The PDK used here is ASAP7 with modified .lib files: the timing, capacitance and power values were changed, while the .lef, .gds and wire RC files are unchanged. All results below are for the modified .lib, and differ from what the original PDK gives.

## src/rtl/ring_pkg.sv

```systemverilog
// Shared ring-router definitions: packet layout, route codes and slot-buffer sizing.
package ring_pkg;

    localparam int PACKET_SIZE   = 49;
    localparam int BUFFER_SIZE   = 4;
    localparam int STARVE_LIMIT  = 255;
    localparam int PKT_VALID_BIT = PACKET_SIZE - 1;
    localparam int AGE_MSB       = 47;
    localparam int AGE_LSB       = 32;

    localparam logic [1:0] ROUTE_LOCAL = 2'd0;
    localparam logic [1:0] ROUTE_CW    = 2'd1;
    localparam logic [1:0] ROUTE_CCW   = 2'd2;
    localparam logic [1:0] ROUTE_EJECT = 2'd3;

    typedef logic [PACKET_SIZE-1:0] packet_t;
    typedef logic [1:0]             route_t;

    // A stored packet always carries its valid bit, which doubles as slot occupancy.
    function automatic packet_t mark_valid(input packet_t p);
        packet_t r;
        r = p;
        r[PKT_VALID_BIT] = 1'b1;
        return r;
    endfunction

endpackage

```

## src/rtl/slot_buffer_ctrl_if.sv

```systemverilog
// Link/allocator-facing bundle of the per-input slot manager.
interface slot_buffer_ctrl_if;
    import ring_pkg::*;

    packet_t                       in_packet;
    route_t                        in_route;
    logic                          in_valid;
    logic                          in_high;
    logic                          in_ready_high;
    logic                          in_ready_low;
    logic [15:0]                   grant_pos;
    logic                          grant_valid;
    logic                          grant_in_high;
    packet_t [BUFFER_SIZE-1:0]     buffer_high_prior;
    packet_t [BUFFER_SIZE-1:0]     buffer_low_prior;
    route_t  [BUFFER_SIZE-1:0]     buffer_high_prior_route_info;
    route_t  [BUFFER_SIZE-1:0]     buffer_low_prior_route_info;
    logic [2:0]                    occ_high;
    logic [2:0]                    occ_low;
    logic                          starve;
    logic                          err_grant;

    modport master (
        output in_packet, in_route, in_valid, in_high, grant_pos, grant_valid, grant_in_high,
        input  in_ready_high, in_ready_low, buffer_high_prior, buffer_low_prior,
               buffer_high_prior_route_info, buffer_low_prior_route_info,
               occ_high, occ_low, starve, err_grant
    );

    modport slave (
        input  in_packet, in_route, in_valid, in_high, grant_pos, grant_valid, grant_in_high,
        output in_ready_high, in_ready_low, buffer_high_prior, buffer_low_prior,
               buffer_high_prior_route_info, buffer_low_prior_route_info,
               occ_high, occ_low, starve, err_grant
    );

endinterface

```

## src/rtl/slot_bank.sv

```systemverilog
// One priority class worth of packet slots: insert into lowest free slot, free on grant,
// optional per-slot wait counters for starvation detection.
module slot_bank
    import ring_pkg::*;
#(
    parameter bit EN_WAIT = 1'b0
) (
    input  logic                      clk,
    input  logic                      rst,
    input  logic                      ins_valid,
    input  packet_t                   ins_packet,
    input  route_t                    ins_route,
    input  logic                      grant_valid,
    input  logic [1:0]                grant_idx,
    output packet_t [BUFFER_SIZE-1:0] slots,
    output route_t  [BUFFER_SIZE-1:0] routes,
    output logic [2:0]                occ,
    output logic                      ready,
    output logic                      grant_err,
    output logic                      starve
);

    packet_t [BUFFER_SIZE-1:0] slots_r;
    route_t  [BUFFER_SIZE-1:0] routes_r;
    logic [2:0]                occ_r;
    logic                      ready_r;
    logic [BUFFER_SIZE-1:0]    valid_s;
    logic [1:0]                free_idx_s;
    logic                      has_free_s;
    logic                      accept_s;
    logic                      hit_s;
    logic [2:0]                occ_next_s;

    // Occupancy view of the slot array.
    always_comb begin
        valid_s = '0;
        for (int i = 0; i < BUFFER_SIZE; i++) begin
            valid_s[i] = slots_r[i][PKT_VALID_BIT];
        end
    end

    // Free-slot priority encoder: lowest empty index wins, evaluated on pre-grant state.
    always_comb begin
        free_idx_s = 2'd0;
        has_free_s = 1'b1;
        casez (valid_s)
            4'b???0: free_idx_s = 2'd0;
            4'b??01: free_idx_s = 2'd1;
            4'b?011: free_idx_s = 2'd2;
            4'b0111: free_idx_s = 2'd3;
            default: begin
                free_idx_s = 2'd0;
                has_free_s = 1'b0;
            end
        endcase
    end

    assign accept_s   = ins_valid & ready_r & has_free_s;
    assign hit_s      = grant_valid & valid_s[grant_idx];
    assign grant_err  = grant_valid & ~valid_s[grant_idx];
    assign occ_next_s = occ_r + {2'b00, accept_s} - {2'b00, hit_s};

    // Slot array, occupancy count and registered ready.
    always_ff @(posedge clk) begin
        if (rst) begin
            slots_r  <= '0;
            routes_r <= '0;
            occ_r    <= 3'd0;
            ready_r  <= 1'b1;
        end else begin
            for (int i = 0; i < BUFFER_SIZE; i++) begin
                if (accept_s && (free_idx_s == 2'(i))) begin
                    slots_r[i]  <= mark_valid(ins_packet);
                    routes_r[i] <= ins_route;
                end else if (hit_s && (grant_idx == 2'(i))) begin
                    slots_r[i]  <= '0;
                    routes_r[i] <= 2'd0;
                end else begin
                    slots_r[i]  <= slots_r[i];
                    routes_r[i] <= routes_r[i];
                end
            end
            occ_r   <= occ_next_s;
            ready_r <= (occ_next_s != 3'(BUFFER_SIZE));
        end
    end

    assign slots  = slots_r;
    assign routes = routes_r;
    assign occ    = occ_r;
    assign ready  = ready_r;

    if (EN_WAIT) begin : g_wait
        logic [7:0] wait_r [BUFFER_SIZE];
        logic       starve_s;

        // Saturating wait counters, cleared whenever the slot is written or granted.
        always_ff @(posedge clk) begin
            if (rst) begin
                for (int i = 0; i < BUFFER_SIZE; i++) begin
                    wait_r[i] <= 8'd0;
                end
            end else begin
                for (int i = 0; i < BUFFER_SIZE; i++) begin
                    if ((accept_s && (free_idx_s == 2'(i))) ||
                        (grant_valid && (grant_idx == 2'(i)))) begin
                        wait_r[i] <= 8'd0;
                    end else if (valid_s[i] && (wait_r[i] != 8'hFF)) begin
                        wait_r[i] <= wait_r[i] + 8'd1;
                    end else begin
                        wait_r[i] <= wait_r[i];
                    end
                end
            end
        end

        // Any slot at or past the limit raises starvation.
        always_comb begin
            starve_s = 1'b0;
            for (int i = 0; i < BUFFER_SIZE; i++) begin
                starve_s = starve_s | (wait_r[i] >= 8'(STARVE_LIMIT));
            end
        end

        assign starve = starve_s;
    end else begin : g_nowait
        assign starve = 1'b0;
    end

endmodule

```

## src/rtl/slot_buffer_ctrl.sv

```systemverilog
// Per-input slot manager: steers arrivals and grants to the high/low slot banks and
// aggregates the sticky grant error and low-class starvation flag.
module slot_buffer_ctrl
    import ring_pkg::*;
(
    input  logic               clk,
    input  logic               rst,
    slot_buffer_ctrl_if.slave  bus
);

    logic ins_high_s;
    logic ins_low_s;
    logic gnt_high_s;
    logic gnt_low_s;
    logic err_high_s;
    logic err_low_s;
    logic starve_high_s;
    logic starve_low_s;
    logic err_grant_r;
    logic unused_grant_hi_s;

    assign ins_high_s = bus.in_valid & bus.in_high;
    assign ins_low_s  = bus.in_valid & ~bus.in_high;
    assign gnt_high_s = bus.grant_valid & bus.grant_in_high;
    assign gnt_low_s  = bus.grant_valid & ~bus.grant_in_high;

    // Only the low two grant bits address a slot in a 4-wide bank.
    assign unused_grant_hi_s = ^bus.grant_pos[15:2];

    slot_bank #(.EN_WAIT(1'b0)) u_high (
        .clk         (clk),
        .rst         (rst),
        .ins_valid   (ins_high_s),
        .ins_packet  (bus.in_packet),
        .ins_route   (bus.in_route),
        .grant_valid (gnt_high_s),
        .grant_idx   (bus.grant_pos[1:0]),
        .slots       (bus.buffer_high_prior),
        .routes      (bus.buffer_high_prior_route_info),
        .occ         (bus.occ_high),
        .ready       (bus.in_ready_high),
        .grant_err   (err_high_s),
        .starve      (starve_high_s)
    );

    slot_bank #(.EN_WAIT(1'b1)) u_low (
        .clk         (clk),
        .rst         (rst),
        .ins_valid   (ins_low_s),
        .ins_packet  (bus.in_packet),
        .ins_route   (bus.in_route),
        .grant_valid (gnt_low_s),
        .grant_idx   (bus.grant_pos[1:0]),
        .slots       (bus.buffer_low_prior),
        .routes      (bus.buffer_low_prior_route_info),
        .occ         (bus.occ_low),
        .ready       (bus.in_ready_low),
        .grant_err   (err_low_s),
        .starve      (starve_low_s)
    );

    // Sticky error: a grant hit an empty slot in either class; only reset clears it.
    always_ff @(posedge clk) begin
        if (rst) begin
            err_grant_r <= 1'b0;
        end else if (err_high_s || err_low_s) begin
            err_grant_r <= 1'b1;
        end else begin
            err_grant_r <= err_grant_r;
        end
    end

    assign bus.err_grant = err_grant_r;
    assign bus.starve    = starve_high_s | starve_low_s;

endmodule

```

## src/flat_wrapper.sv

```systemverilog
// flat-port wrapper written by rule: the top's interface ports become plain ports
module slot_buffer_ctrl_flat import ring_pkg::*;
  (clk, rst, bus_in_packet, bus_in_route, bus_in_valid, bus_in_high, bus_grant_pos, bus_grant_valid, bus_grant_in_high, bus_in_ready_high, bus_in_ready_low, bus_buffer_high_prior, bus_buffer_low_prior, bus_buffer_high_prior_route_info, bus_buffer_low_prior_route_info, bus_occ_high, bus_occ_low, bus_starve, bus_err_grant);
  slot_buffer_ctrl_if bus_i ();
  input  logic clk;
  input  logic rst;
  input wire logic [$bits(bus_i.in_packet)-1:0] bus_in_packet;
  input wire logic [$bits(bus_i.in_route)-1:0] bus_in_route;
  input wire logic [$bits(bus_i.in_valid)-1:0] bus_in_valid;
  input wire logic [$bits(bus_i.in_high)-1:0] bus_in_high;
  input wire logic [$bits(bus_i.grant_pos)-1:0] bus_grant_pos;
  input wire logic [$bits(bus_i.grant_valid)-1:0] bus_grant_valid;
  input wire logic [$bits(bus_i.grant_in_high)-1:0] bus_grant_in_high;
  output wire logic [$bits(bus_i.in_ready_high)-1:0] bus_in_ready_high;
  output wire logic [$bits(bus_i.in_ready_low)-1:0] bus_in_ready_low;
  output wire logic [$bits(bus_i.buffer_high_prior)-1:0] bus_buffer_high_prior;
  output wire logic [$bits(bus_i.buffer_low_prior)-1:0] bus_buffer_low_prior;
  output wire logic [$bits(bus_i.buffer_high_prior_route_info)-1:0] bus_buffer_high_prior_route_info;
  output wire logic [$bits(bus_i.buffer_low_prior_route_info)-1:0] bus_buffer_low_prior_route_info;
  output wire logic [$bits(bus_i.occ_high)-1:0] bus_occ_high;
  output wire logic [$bits(bus_i.occ_low)-1:0] bus_occ_low;
  output wire logic [$bits(bus_i.starve)-1:0] bus_starve;
  output wire logic [$bits(bus_i.err_grant)-1:0] bus_err_grant;
  assign bus_i.in_packet = bus_in_packet;
  assign bus_i.in_route = bus_in_route;
  assign bus_i.in_valid = bus_in_valid;
  assign bus_i.in_high = bus_in_high;
  assign bus_i.grant_pos = bus_grant_pos;
  assign bus_i.grant_valid = bus_grant_valid;
  assign bus_i.grant_in_high = bus_grant_in_high;
  assign bus_in_ready_high = bus_i.in_ready_high;
  assign bus_in_ready_low = bus_i.in_ready_low;
  assign bus_buffer_high_prior = bus_i.buffer_high_prior;
  assign bus_buffer_low_prior = bus_i.buffer_low_prior;
  assign bus_buffer_high_prior_route_info = bus_i.buffer_high_prior_route_info;
  assign bus_buffer_low_prior_route_info = bus_i.buffer_low_prior_route_info;
  assign bus_occ_high = bus_i.occ_high;
  assign bus_occ_low = bus_i.occ_low;
  assign bus_starve = bus_i.starve;
  assign bus_err_grant = bus_i.err_grant;
  slot_buffer_ctrl u_core (.clk(clk), .rst(rst), .bus(bus_i));
endmodule
```

## config.mk

```make
export PLATFORM = asap7
export DESIGN_NAME = slot_buffer_ctrl_flat
export DESIGN_NICKNAME = d
export VERILOG_FILES = /design/src/rtl/ring_pkg.sv /design/src/rtl/slot_buffer_ctrl_if.sv /design/src/rtl/slot_bank.sv /design/src/rtl/slot_buffer_ctrl.sv /design/src/flat_wrapper.sv
export SDC_FILE = /design/constraint.sdc
export NUM_CORES = 1
export LEC_CHECK = 0
export BUFFER_PORTS_ARGS = -buffer_cell BUFx4_ASAP7_75t_R
export CORE_MARGIN = 1
export CORE_UTILIZATION = 30
export CORNER = WC
export DETAILED_ROUTE_END_ITERATION = 10
export HOLD_SLACK_MARGIN = 6.0
export SLEW_MARGIN = 20
export SYNTH_ARGS = -nofsm -noshare
export SYNTH_HDL_FRONTEND = slang
export SYNTH_SLANG_ARGS = --single-unit
export WC_NLDM_LIB_FILES = /design/modified/asap7sc7p5t_AO_RVT_SS_nldm_211120.lib /design/modified/asap7sc7p5t_INVBUF_RVT_SS_nldm_220122.lib /design/modified/asap7sc7p5t_OA_RVT_SS_nldm_211120.lib /design/modified/asap7sc7p5t_SIMPLE_RVT_SS_nldm_211120.lib /design/modified/asap7sc7p5t_SEQ_RVT_SS_nldm_220123.lib
```

## constraint.sdc

```tcl
# times in ps, capacitances in fF
create_clock -name clk -period 1130 [get_ports clk]
set_input_delay 226 -clock clk [delete_from_list [all_inputs] [get_ports clk]]
set_output_delay 226 -clock clk [all_outputs]
set_load 10 [all_outputs]
```

## asap7_excerpts/config.mk

```make
# Some lines of asap7/config.mk
# The design's config.mk overrides what is set with ?=.
export DONT_USE_CELLS          = *x1p*_ASAP7* *xp*_ASAP7*
export DONT_USE_CELLS          += SDF* ICG*
export PLACE_DENSITY ?= 0.60
export MIN_ROUTING_LAYER       ?= M2
export MIN_CLK_ROUTING_LAYER   ?= M4
export MAX_ROUTING_LAYER       ?= M7
```

## asap7_excerpts/tech.lef

```lef
# Some lines of asap7/lef/asap7_tech_1x_201209.lef
LAYER M2
  TYPE ROUTING ;
  DIRECTION HORIZONTAL ;
  WIDTH 0.018 ;
  PITCH 0.045 0.036 ;
END M2
LAYER M3
  TYPE ROUTING ;
  DIRECTION VERTICAL ;
  PITCH 0.036 ;
  WIDTH 0.018 ;
END M3
LAYER M4
  TYPE ROUTING ;
  DIRECTION HORIZONTAL ;
  PITCH 0.048 ;
  WIDTH 0.024 ;
END M4
LAYER M5
  TYPE ROUTING ;
  DIRECTION VERTICAL ;
  PITCH 0.048 ;
  WIDTH 0.024 ;
END M5
LAYER M6
  TYPE ROUTING ;
  DIRECTION HORIZONTAL ;
  PITCH 0.064 ;
  WIDTH 0.032 ;
END M6
LAYER M7
  TYPE ROUTING ;
  DIRECTION VERTICAL ;
  PITCH 0.064 ;
  WIDTH 0.032 ;
  TYPE ROUTING ;
  DIRECTION VERTICAL ;
END M7
# Some lines of asap7/lef/asap7sc7p5t_28_R_1x_220121a.lef
SITE asap7sc7p5t
  CLASS CORE ;
  SIZE 0.054 BY 0.270 ;
END asap7sc7p5t
```

## asap7_excerpts/setRC.tcl

```tcl
# Some lines of asap7/setRC.tcl
# kohm/um and fF/um, for estimates until the routed wires are extracted.
set_layer_rc -layer M2 -resistance 4.62311E-02 -capacitance 1.84542E-01
set_layer_rc -layer M3 -resistance 3.63251E-02 -capacitance 1.53955E-01
set_layer_rc -layer M4 -resistance 2.03083E-02 -capacitance 1.89434E-01
set_layer_rc -layer M5 -resistance 1.93005E-02 -capacitance 1.71593E-01
set_layer_rc -layer M6 -resistance 1.18619E-02 -capacitance 1.76146E-01
set_layer_rc -layer M7 -resistance 1.25311E-02 -capacitance 1.47030E-01
set_wire_rc -signal -resistance 3.23151E-02 -capacitance 1.73323E-01
set_wire_rc -clock -resistance 5.13971E-02 -capacitance 1.44549E-01
```

## asap7_excerpts/modified/cells.lib

```liberty
/* modified .lib (not the original values) */
/* Excerpt of the modified library that the flow read. It holds, for a selection of cell families,
   the type with the most instances after synthesis (run 1). Some cells of the worst setup path
   after synthesis (run 1) are included. Some of that path's arcs have their delay table, with only
   the index points near the path's slews and loads. Where several tables fit an arc's edges, the
   slowest sets its delay; tables that set no delay on this path are left out. Further tables are
   examples, with their first few index points only. All files have the units and conditions of the
   first. Everything else is left out. */
/* /design/modified/asap7sc7p5t_AO_RVT_SS_nldm_211120.lib (modified) */
library (asap7sc7p5t_AO_RVT_SS_nldm_211120) {
  delay_model : table_lookup;
  capacitive_load_unit (1,ff);
  leakage_power_unit : "1pW";
  time_unit : "1ps";
  voltage_unit : "1V";
  nom_voltage : 0.63;
  lu_table_template (delay_template_7x7_x1) {
    variable_1 : input_net_transition;
    variable_2 : total_output_net_capacitance;
  }
  cell (AO21x2_ASAP7_75t_R) {
    area : 0.10206;
    pin (Y) {
      direction : output;
      function : "(A1 * A2) + (B)";
      timing () {
        related_pin : "B";
        timing_sense : positive_unate;
        timing_type : combinational;
        when : "(!A1 * A2)";
        cell_fall (delay_template_7x7_x1) {
          index_1 ("20, 40");
          index_2 ("1.44, 2.88");
          values ( \
            "54.2984, 61.1766", \
            "60.6829, 67.5334" \
          );
        }
      }
    }
    pin (A1) {
      direction : input;
      capacitance : 0.612794;
    }
    pin (A2) {
      direction : input;
      capacitance : 0.630326;
    }
    pin (B) {
      direction : input;
      capacitance : 0.631043;
    }
  }
  cell (AO32x1_ASAP7_75t_R) {
    area : 0.11664;
    leakage_power () {
      value : 1218.02;
    }
    pin (Y) {
      direction : output;
      function : "(A1 * A2 * A3) + (B1 * B2)";
    }
    pin (A1) {
      direction : input;
      capacitance : 0.555704;
    }
    pin (A2) {
      direction : input;
      capacitance : 0.455596;
    }
    pin (A3) {
      direction : input;
      capacitance : 0.513073;
    }
    pin (B1) {
      direction : input;
      capacitance : 0.494316;
    }
    pin (B2) {
      direction : input;
      capacitance : 0.443982;
    }
  }
}
/* /design/modified/asap7sc7p5t_INVBUF_RVT_SS_nldm_220122.lib (modified) */
library (asap7sc7p5t_INVBUF_RVT_SS_nldm_211120) {
  lu_table_template (delay_template_7x7_x1) {
    variable_1 : input_net_transition;
    variable_2 : total_output_net_capacitance;
  }
  power_lut_template (power_template_7x7_x1) {
    variable_1 : input_transition_time;
    variable_2 : total_output_net_capacitance;
  }
  cell (BUFx2_ASAP7_75t_R) {
    area : 0.0729;
    leakage_power () {
      value : 2319.66;
    }
    pin (Y) {
      direction : output;
      function : "A";
      timing () {
        related_pin : "A";
        timing_sense : positive_unate;
        timing_type : combinational;
        cell_fall (delay_template_7x7_x1) {
          index_1 ("10, 20, 40");
          index_2 ("1.44, 2.88, 5.76");
          values ( \
            "41.9593, 48.5834, 59.8958", \
            "47.1305, 53.778, 65.0753", \
            "57.1846, 63.8431, 75.0954" \
          );
        }
      }
    }
    pin (A) {
      direction : input;
      capacitance : 0.42546;
    }
  }
  cell (INVx1_ASAP7_75t_R) {
    area : 0.04374;
    leakage_power () {
      value : 551.583;
    }
    pin (Y) {
      direction : output;
      function : "!A";
      timing () {
        related_pin : "A";
        timing_sense : negative_unate;
        timing_type : combinational;
        cell_rise (delay_template_7x7_x1) {
          index_1 ("5, 10, 20");
          index_2 ("0.72, 1.44, 2.88");
          values ( \
            "9.73731, 14.3308, 23.4011", \
            "11.4714, 16.0966, 25.1773", \
            "14.9058, 19.6282, 28.7293" \
          );
        }
      }
      internal_power () {
        related_pin : "A";
        rise_power (power_template_7x7_x1) {
          index_1 ("5, 10");
          index_2 ("0.72, 1.44, 2.88");
          values ( \
            "0.175457, 0.178166, 0.180092", \
            "0.170442, 0.174303, 0.176572" \
          );
        }
      }
    }
    pin (A) {
      direction : input;
      capacitance : 0.526677;
    }
  }
}
/* /design/modified/asap7sc7p5t_OA_RVT_SS_nldm_211120.lib (modified) */
library (asap7sc7p5t_OA_RVT_SS_nldm_211120) {
  lu_table_template (delay_template_7x7_x1) {
    variable_1 : input_net_transition;
    variable_2 : total_output_net_capacitance;
  }
  power_lut_template (power_template_7x7_x1) {
    variable_1 : input_transition_time;
    variable_2 : total_output_net_capacitance;
  }
  cell (OA211x2_ASAP7_75t_R) {
    area : 0.11664;
    pin (Y) {
      direction : output;
      function : "(A1 * B * C) + (A2 * B * C)";
      timing () {
        related_pin : "A2";
        timing_sense : positive_unate;
        timing_type : combinational;
        cell_fall (delay_template_7x7_x1) {
          index_1 ("5, 10, 20");
          index_2 ("1.44, 2.88, 5.76");
          values ( \
            "45.746, 51.5, 60.6386", \
            "47.0061, 52.7549, 61.8487", \
            "49.3056, 55.0408, 64.1759" \
          );
        }
      }
    }
    pin (A1) {
      direction : input;
      capacitance : 0.466094;
    }
    pin (A2) {
      direction : input;
      capacitance : 0.495845;
    }
    pin (B) {
      direction : input;
      capacitance : 0.37589;
    }
    pin (C) {
      direction : input;
      capacitance : 0.386411;
    }
  }
  cell (OAI22x1_ASAP7_75t_R) {
    area : 0.1458;
    leakage_power () {
      value : 2023.67;
    }
    pin (Y) {
      direction : output;
      function : "(!A1 * !A2) + (!B1 * !B2)";
      internal_power () {
        related_pin : "B2";
        when : "(!A1 * A2 * !B1)";
        rise_power (power_template_7x7_x1) {
          index_1 ("5, 10");
          index_2 ("0.72, 1.44, 2.88");
          values ( \
            "0.456447, 0.457893, 0.459182", \
            "0.450881, 0.45162, 0.454757" \
          );
        }
      }
    }
    pin (A1) {
      direction : input;
      capacitance : 1.01596;
    }
    pin (A2) {
      direction : input;
      capacitance : 1.15853;
    }
    pin (B1) {
      direction : input;
      capacitance : 0.927179;
    }
    pin (B2) {
      direction : input;
      capacitance : 1.06962;
    }
  }
}
/* /design/modified/asap7sc7p5t_SIMPLE_RVT_SS_nldm_211120.lib (modified) */
library (asap7sc7p5t_SIMPLE_RVT_SS_nldm_211120) {
  lu_table_template (delay_template_7x7_x1) {
    variable_1 : input_net_transition;
    variable_2 : total_output_net_capacitance;
  }
  cell (AND2x2_ASAP7_75t_R) {
    area : 0.08748;
    leakage_power () {
      value : 1580.92;
    }
    pin (Y) {
      direction : output;
      function : "(A * B)";
      timing () {
        related_pin : "B";
        timing_sense : positive_unate;
        timing_type : combinational;
        cell_fall (delay_template_7x7_x1) {
          index_1 ("10, 20, 40");
          index_2 ("1.44, 2.88, 5.76");
          values ( \
            "31.6401, 36.5784, 44.9365", \
            "35.394, 40.3299, 48.7071", \
            "42.9553, 47.8007, 56.0829" \
          );
        }
      }
    }
    pin (A) {
      direction : input;
      capacitance : 0.460921;
    }
    pin (B) {
      direction : input;
      capacitance : 0.5051;
    }
  }
  cell (FAx1_ASAP7_75t_R) {
    area : 0.20412;
    leakage_power () {
      value : 2672.89;
    }
    pin (CON) {
      direction : output;
      function : "(!A * !B) + (!A * !CI) + (!B * !CI)";
      timing () {
        related_pin : "CI";
        timing_sense : negative_unate;
        timing_type : combinational;
        when : "(!A * B)";
        cell_rise (delay_template_7x7_x1) {
          index_1 ("20, 40, 80");
          index_2 ("0.72, 1.44, 2.88");
          values ( \
            "37.135, 48.1825, 69.8236", \
            "44.2644, 55.147, 77.008", \
            "56.839, 69.7651, 91.393" \
          );
        }
      }
    }
    pin (SN) {
      direction : output;
      function : "(A * B * !CI) + (A * !B * CI) + (!A * B * CI) + (!A * !B * !CI)";
    }
    pin (A) {
      direction : input;
      capacitance : 1.91682;
    }
    pin (B) {
      direction : input;
      capacitance : 2.09734;
    }
    pin (CI) {
      direction : input;
      capacitance : 1.59155;
    }
  }
  cell (NAND2x1_ASAP7_75t_R) {
    area : 0.08748;
    leakage_power () {
      value : 581.343;
    }
    pin (Y) {
      direction : output;
      function : "(!A) + (!B)";
    }
    pin (A) {
      direction : input;
      capacitance : 0.767666;
    }
    pin (B) {
      direction : input;
      capacitance : 0.767289;
    }
  }
  cell (NAND3x1_ASAP7_75t_R) {
    area : 0.16038;
    pin (Y) {
      direction : output;
      function : "(!A) + (!B) + (!C)";
      timing () {
        related_pin : "C";
        timing_sense : negative_unate;
        timing_type : combinational;
        cell_rise (delay_template_7x7_x1) {
          index_1 ("5, 10, 20");
          index_2 ("0.72, 1.44, 2.88");
          values ( \
            "18.7462, 23.1918, 31.8635", \
            "20.319, 24.7595, 33.4536", \
            "23.3976, 27.9386, 36.5411" \
          );
        }
      }
    }
    pin (A) {
      direction : input;
      capacitance : 1.0004;
    }
    pin (B) {
      direction : input;
      capacitance : 0.972021;
    }
    pin (C) {
      direction : input;
      capacitance : 0.929002;
    }
  }
  cell (NOR2x1_ASAP7_75t_R) {
    area : 0.08748;
    leakage_power () {
      value : 1514.83;
    }
    pin (Y) {
      direction : output;
      function : "(!A * !B)";
      timing () {
        related_pin : "A";
        timing_sense : negative_unate;
        timing_type : combinational;
        cell_rise (delay_template_7x7_x1) {
          index_1 ("5, 10");
          index_2 ("0.72, 1.44, 2.88");
          values ( \
            "14.9208, 19.8964, 29.739", \
            "16.6672, 21.6797, 31.5628" \
          );
        }
      }
    }
    pin (A) {
      direction : input;
      capacitance : 0.959009;
    }
    pin (B) {
      direction : input;
      capacitance : 0.974767;
    }
  }
  cell (OR2x2_ASAP7_75t_R) {
    area : 0.08748;
    pin (Y) {
      direction : output;
      function : "(A) + (B)";
      timing () {
        related_pin : "B";
        timing_sense : positive_unate;
        timing_type : combinational;
        cell_fall (delay_template_7x7_x1) {
          index_1 ("10, 20");
          index_2 ("1.44, 2.88, 5.76");
          values ( \
            "39.5689, 45.3131, 54.7837", \
            "42.6744, 48.4321, 57.9047" \
          );
        }
      }
    }
    pin (A) {
      direction : input;
      capacitance : 0.397349;
    }
    pin (B) {
      direction : input;
      capacitance : 0.40893;
    }
  }
  cell (OR3x1_ASAP7_75t_R) {
    area : 0.08748;
    leakage_power () {
      value : 1153.67;
    }
    pin (Y) {
      direction : output;
      function : "(A) + (B) + (C)";
    }
    pin (A) {
      direction : input;
      capacitance : 0.46131;
    }
    pin (B) {
      direction : input;
      capacitance : 0.429159;
    }
    pin (C) {
      direction : input;
      capacitance : 0.429596;
    }
  }
  cell (XNOR2x2_ASAP7_75t_R) {
    area : 0.16038;
    leakage_power () {
      value : 1967.98;
    }
    pin (Y) {
      direction : output;
      function : "(A * B) + (!A * !B)";
      timing () {
        related_pin : "B";
        timing_sense : positive_unate;
        timing_type : combinational;
        when : "A";
        cell_fall (delay_template_7x7_x1) {
          index_1 ("10, 20, 40, 80, 160, 320");
          index_2 ("1.44, 2.88");
          values ( \
            "31.6467, 35.9243", \
            "33.4282, 37.716", \
            "36.9854, 41.2585", \
            "43.1602, 47.5538", \
            "52.0167, 56.6944", \
            "64.0212, 69.1923" \
          );
        }
      }
      timing () {
        related_pin : "B";
        timing_sense : negative_unate;
        timing_type : combinational;
        when : "!A";
        cell_fall (delay_template_7x7_x1) {
          index_1 ("5, 10, 20, 40, 80, 160");
          index_2 ("1.44, 2.88");
          values ( \
            "39.507, 43.8246", \
            "40.7575, 45.0767", \
            "43.0827, 47.3931", \
            "47.2514, 51.5689", \
            "53.2016, 57.4942", \
            "62.2025, 66.4977" \
          );
        }
      }
    }
    pin (A) {
      direction : input;
      capacitance : 0.830016;
    }
    pin (B) {
      direction : input;
      capacitance : 0.790088;
    }
  }
}
/* /design/modified/asap7sc7p5t_SEQ_RVT_SS_nldm_220123.lib (modified) */
library (asap7sc7p5t_SEQ_RVT_SS_nldm_220123) {
  lu_table_template (delay_template_7x7) {
    variable_1 : input_net_transition;
    variable_2 : total_output_net_capacitance;
  }
  power_lut_template (passive_power_template_7x1) {
    variable_1 : input_transition_time;
  }
  cell (DFFHQNx1_ASAP7_75t_R) {
    area : 0.2916;
    leakage_power () {
      value : 2140.8;
    }
    pin (QN) {
      direction : output;
      function : "IQN";
      timing () {
        related_pin : "CLK";
        timing_sense : non_unate;
        timing_type : rising_edge;
        cell_rise (delay_template_7x7) {
          index_1 ("5, 10, 20");
          index_2 ("0.72, 1.44, 2.88");
          values ( \
            "57.1816, 63.5238, 73.9088", \
            "58.6814, 65.0193, 75.4092", \
            "61.736, 68.0698, 78.4558" \
          );
        }
      }
    }
    pin (CLK) {
      direction : input;
      capacitance : 0.553831;
      internal_power () {
        when : "(!D * !QN)";
        fall_power (passive_power_template_7x1) {
          index_1 ("5, 10");
          values ( \
            "0.695005, 0.691766" \
          );
        }
      }
    }
    pin (D) {
      direction : input;
      capacitance : 0.65066;
    }
    ff (IQN,IQNN) {
      clocked_on : "CLK";
      next_state : "!D";
    }
  }
}
```

(results with the modified .lib)
# Use of the excerpt's cells after synthesis (run 1)
# synth_cell_usage
cell_type,count,area_um2
DFFHQNx1,449,130.928
INVx1,436,19.071
OAI22x1,301,43.886
NAND2x1,126,11.022
AND2x2,79,6.911
BUFx2,78,5.686
NOR2x1,62,5.424
AO32x1,53,6.182
OR3x1,24,2.100
XNOR2x2,9,1.443
OA211x2,8,0.933
OR2x2,3,0.262
FAx1,2,0.408
NAND3x1,2,0.321
AO21x2,1,0.102
other types (23),193,22.366
total,1826,257.045

# Slew, load and delay along the worst setup path after synthesis (run 1)
# Ideal clock, no wire load.
# synth_launch
path_type,input to register
input_arrival_ps,226.0
# synth_path_arcs
cell_type,pins,edge_in_out,input_transition_ps,load_cap_fF,arc_delay_ps,out_arrival_ps
BUFx12f,A -> Y,fall -> fall,0.0,5.89,31.4,257.4
BUFx12f,A -> Y,fall -> fall,18.4,5.00,40.1,297.5
OA211x2,A2 -> Y,fall -> fall,17.3,1.60,49.3,346.8
AO21x2,B -> Y,fall -> fall,23.8,2.49,60.5,407.3
XNOR2x2,B -> Y,fall -> fall,29.8,1.12,34.2,441.5
OR2x2,B -> Y,fall -> fall,13.3,0.43,36.6,478.1
BUFx2,A -> Y,fall -> fall,14.0,1.59,44.7,522.9
FAx1,CI -> CON,fall -> rise,22.4,0.79,39.1,561.9
XNOR2x2,B -> Y,rise -> fall,86.9,0.71,51.8,613.7
XNOR2x2,B -> Y,fall -> fall,12.5,0.51,29.3,643.0
AND2x2,B -> Y,fall -> fall,12.8,1.53,33.0,676.0
NAND3x1,C -> Y,fall -> rise,16.9,0.65,22.0,698.0
# synth_capture
t_arrival_ps,698.0
required_time_ps,1105.2
path_slack_ps,407.1

(results with the modified .lib)
==> results.toml, run 1 <==
[routing]
firstDrtPassIters = 4
via_count = 18138
ant_nets = 0
drc = 0
first_iter_violations = 372
via_per_inst = 7.11
routed_wl_um = 7500
wire_per_inst_um = 2.94

[clock_network]
cts_root_buf = "BUFx8"
insertion_delay_ps = 190
cts_hold_buffers = 0
h-tree-depth = 2
cts_made_buffers = 34
path_clk_slew_ps = 32
clock_sinks = 449
cts.path.max_buffers = 3
cts_resized = 0
tritoncts = "done"
cts_setup_buffers = 0

[placed_design]
post-place-ws_ps = 302
dp_hpwl_um = 5580
gp_congestion = 0.560
port_buffers = 475

[synthesis]
synth.area.top_cells = "DFFHQNx1 (51%), OAI22x1 (17%), INVx1 (7.4%)"
async_flop_share = 0
syn-num-nets = 1901
mappedNetlistArea_um2 = 257
avgSynthCellArea_um2 = 0.141
postSynthCellCount = 1826
yosys_warnings = 1
yosysSeqAreaShare = 0.509
synth_common_cells = "DFFHQNx1 (449), INVx1 (436), OAI22x1 (301)"
yosysTopAreaCellShare = 0.509
synth_cell_type_count = 38
synth_area_leader_cell = "DFFHQNx1"
synthFlopType = "DFFHQNx1"
ys_ff_latch = 449
synth_most_common_cell = "DFFHQNx1"

[worst_hold_path]
hp-class = "register to register"

[floorplan]
die_area_um2 = 978
row_count = 108
die_x_um = 31.3
io_pins = 491
dieHeight_um = 31.3
initial_core_util = 0.302
fp.coreArea_um2 = 852

[global_route]
m3_usage = 0.182
grt_use_m2 = 0.199
grt_max_degree = 49
gr-usage-m4 = 0.0330
grt_pass1_wl_um = 10700
busiest_layer = "M2"
grt_overflow = 0
grt_usage = 0.0899
grt_pass1_vias = 17204

[sta]
layout_setup_ws_ps = 295
fin_crit_ps = 835
final_hold_viol_count = 0
finalClockSkew_ps = 17.1
setup_viol = 0
hold_slack_ps = 64.7
rsz0062_at_grt = "no"
fin_crit_sh = 0.739
fmax_mhz = 1200
worst_slew_pin_slew_ps = 244
tns_ps = 0
final_max_slew_viol_count = 0
max_slew_margin = 0.239

[cells_and_area]
diodes = 0
drive_gt1_frac = 0.329
utilization = 0.376
area_delta_synth_final_pct = 24.7
multiInputGateArea_um2 = 93.5
regArea_um2 = 131
n_fill_cell = 3896
fin_nets = 2330

[worst_setup_path]
cp.required_ps = 904
cp.arrival_ps = 609
cp-end-kind = "output port"
cp-start-kind = "register"
crit_type = "register to output port"
path_max_fanout = 4

[power]
pwr-share-clk = 0.400
switching_power_uw = 246
power.total_uw = 1260
switching_share = 0.194
power.internal_uw = 1010
pwr-share-comb = 0.125
pwr-share-seq = 0.475
vdd_drop_max_mv = 1.48
total_leakage_power_uw = 4.87
power.density_nw_per_um2 = 3940

[flow_run]
max_cap_viol_count = 0

[run_status]
outcome = "complete, no violations"
## kinds of logic (layout without fill, tap and decap cells)
group,after synthesis,after routing,share of synthesized area
adders and majority gates,2,2,0.00159
xor gates and xnor gates,17,17,0.0106
buffers and inverters,571,1024,0.127
DFF,449,449,0.509
and+or+nand+nor,345,345,0.121
AOI/OAI and AO/OA,442,442,0.231
## cells in the final DEF (no fill, tap or decap), types with 9 or more instances in the layout
cell | synthesis | routed
BUFx6f | 7 | 19
INVx1 | 436 | 444
OR3x1 | 24 | 24
AO21x1 | 13 | 13
BUFx3 | 24 | 24
OAI22x1 | 301 | 301
BUFx16f | 0 | 32
XNOR2x2 | 9 | 9
BUFx4 | 0 | 474
OR4x1 | 13 | 13
OA21x2 | 55 | 55
NOR2x1 | 62 | 62
NAND2x1 | 126 | 126
INVx2 | 5 | 9
AO32x1 | 53 | 52
AND3x1 | 23 | 23
AND2x2 | 79 | 79
DFFHQNx1 | 449 | 448
## layout make-up
type / instances / share of cell area
tap: 271 / 0.0247
clock inverter: 15 / 0.00355
inverter: 441 / 0.0605
clock buffer: 45 / 0.0413
multi-input combinational: 806 / 0.292
sequential: 449 / 0.409
timing repair buffer: 523 / 0.170
## worst max-delay path: stages (launching register included)
cell and delay, ps:
DFFHQNx1 83, OR4x1 84, OR3x1 71, OA33x2 65
AND3x1 28, INVx1 14, BUFx4 73
## sequential cells by signal (all words and copies together) (netlist names)
register	flops
u_core.u_low.ready	1
u_core.u_low.occ	3
u_core.u_low.slots	196
u_core.u_high.routes	8
u_core.u_high.occ	3
u_core.u_high.ready	1
u_core.bus.err_grant	1
u_core.u_low.g_wait.wait_r	32
u_core.u_high.slots	196
u_core.u_low.routes	8
## metrics by stage
stage               cell area [um^2]  cells
floorplan                        257   1826
CTS                              319   2542
detailed placement               305   2482
global route                     321   2550
global placement                 304   2479
finish                           321   2550
## power by group through the flow
stage	Clock, uW	Combinational (uW)	Sequential, uW
after floorplan	0	117	620
after global placement	0	156	622
after detailed placement	0	157	622
after CTS	508	157	599
after global routing	521	163	599
final	505	158	599
## layer usage
layer / routed length (um) / vias to the layer above
M1: - / 6754
M7: 0 / -
M5: 356 / 0
M4: 720 / 354
M3: 3580 / 1089
M2: 2850 / 9941
M6: 0 / 0
## path summary, 6_finish.rpt
| path | from | end | slack [ps] | cells past startpoint |
|---|---|---|---|---|
| max | u_core.u_low.g_wait.wait_r[0][2] | bus_starve | 295 | 6 |
| min | u_core.u_high.slots[70] | u_core.u_high.slots[70] | 65 | 1 |
| max reg2reg | u_core.u_low.slots[48] | u_core.u_low.slots[7] | 408 | 9 |
| min reg2reg | u_core.u_high.slots[70] | u_core.u_high.slots[70] | 65 | 1 |
Note: power is estimated with default switching activity, not from simulation.
==> inputs of run 2 (changes only) <==
clock period = 877 ps   (was 1130 ps; I/O delays follow)
(results with the modified .lib)
==> run 2 against run 1 <==
Compared with the run above: critical path depth unchanged; worst setup slack worse by 200 ps; sequential share of layout area about the same; wire length up 0.80%; combinational power increased by 30%; register-to-register slack worse by 170 ps; final cell count stayed put; sequential cell count unchanged; core utilization about the same; worst hold slack better by 0.18 ps; critical endpoint unchanged.
==> results.toml, run 2 (same netlist as run 1, synthesis figures left out) <==
[sta]
fin_crit_sh = 0.890
fin_crit_ps = 781
final_max_slew_viol_count = 0
finalClockSkew_ps = 15.4
hold_slack_ps = 64.9
worst_slew_pin_slew_ps = 235
max_slew_margin = 0.265
final_hold_viol_count = 0
tns_ps = 0
fmax_mhz = 1280
rsz0062_at_grt = "no"
setup_viol = 0

[cells_and_area]
drive_gt1_frac = 0.331
fin_nets = 2329
final_common_cell = "BUFx4"
mostFrequentLayoutCells = "BUFx4 (474), DFFHQNx1 (448), INVx1 (440), OAI22x1 (301), NAND2x1 (126)"
area_delta_synth_final_pct = 24.7
diodes = 0
fin_cells = 2550
final_area_um2 = 321

[worst_setup_path]
path_max_fanout = 4
setup.worst_path.end = "bus_starve"
startpoint = "u_core.u_low.g_wait.wait_r[0][2]"
cp.required_ps = 702
r2r-end = "u_core.u_high.slots[47]"
reg2reg_from = "u_core.u_high.slots[48]"
crit_type = "register to output port"
cp-start-kind = "register"
cp.arrival_ps = 605
rr_worst_depth = 7
cp-end-kind = "output port"
reg2reg_slack_ps = 235

[power]
vdd_drop_max_mv = 2.22
total_leakage_power_uw = 4.86
power.density_nw_per_um2 = 5030

[clock_network]
insertion_delay_ps = 189
cts_made_buffers = 34
tritoncts = "done"
h-tree-depth = 2
cts_resized = 0
path_clk_slew_ps = 33
cts_hold_buffers = 0
clock_sinks = 449
cts_root_buf = "BUFx8"
cts_setup_buffers = 0
cts.path.max_buffers = 3

[global_route]
grt_max_degree = 47
grt_overflow = 0
busiest_layer = "M2"
grt_pass1_vias = 17120
gr-usage-m4 = 0.0299
grt_use_m2 = 0.202
grt_pass1_wl_um = 10800
grt_usage = 0.0903
m3_usage = 0.184

[floorplan]
die_area_um2 = 978
initial_core_util = 0.302
io_pins = 491
row_count = 108
die_x_um = 31.3
fp.coreArea_um2 = 852
dieHeight_um = 31.3

[placed_design]
dp.cells = 2485
place_area_um2 = 306
dp_hpwl_um = 5610
gp_congestion = 0.560
port_buffers = 475

[routing]
routed_wl_um = 7560
firstDrtPassIters = 4
drc = 0
via_per_inst = 7.14
ant_nets = 0
first_iter_violations = 374
wire_per_inst_um = 2.97
via_count = 18197

[worst_hold_path]
hp-class = "register to register"
worstHoldStart = "u_core.u_high.routes[3]"

[run_status]
outcome = "complete, no violations"

[flow_run]
max_cap_viol_count = 0
-- run 2: cell type report --
class	instances	area, um^2
Clock buffer	43	12.7
Fill cell	4027	531
Timing Repair Buffer	522	54.8
Tap cell	271	7.90
Clock inverter	18	1.34
Inverter	441	19.4
Sequential cell	449	131
Multi-Input combinational cell	806	93.5
-- run 2: worst min-delay path by stage --
stage | slack [ps] | to | depth (start not counted)
after global routing | 59 | u_core.u_low.slots[22] | 4
after global placement | 65 | u_core.u_high.slots[78] | 1
after floorplan | 63 | u_core.u_high.slots[135] | 1
final | 65 | u_core.u_high.routes[3] | 1
after CTS | 64 | u_core.u_low.slots[22] | 4
after detailed placement | 65 | u_core.u_low.slots[51] | 1
-- run 2: power breakdown --
| part | internal (uW) | switching [uW] |
|---|---|---|
| registers | 764 | 7.46 |
| clock network | 438 | 196 |
| logic | 90.3 | 112 |
-- run 2: worst max-delay path, stage by stage (launching register included) --
cell and delay (ps):
DFFHQNx1 83, OR4x1 83, OR3x1 71, OA33x2 64, AND3x1 28, INVx1 13, BUFx4 72
-- run 2: through the flow --
stage	worst slack, ps	power (uW)	util
finish	96.3	1610	0.376
global route	65.7	1640	0.376
CTS	81.8	1620	0.375
detailed placement	129	1010	0.359
global placement	154	1000	0.358
floorplan	205	949	-
-- run 2: routing by layer --
metal | wire (um) | vias up
M7 | 0 | -
M6 | 0 | 0
M5 | 350 | 2
M4 | 689 | 365
M3 | 3610 | 1142
M2 | 2910 | 9934
M1 | - | 6754
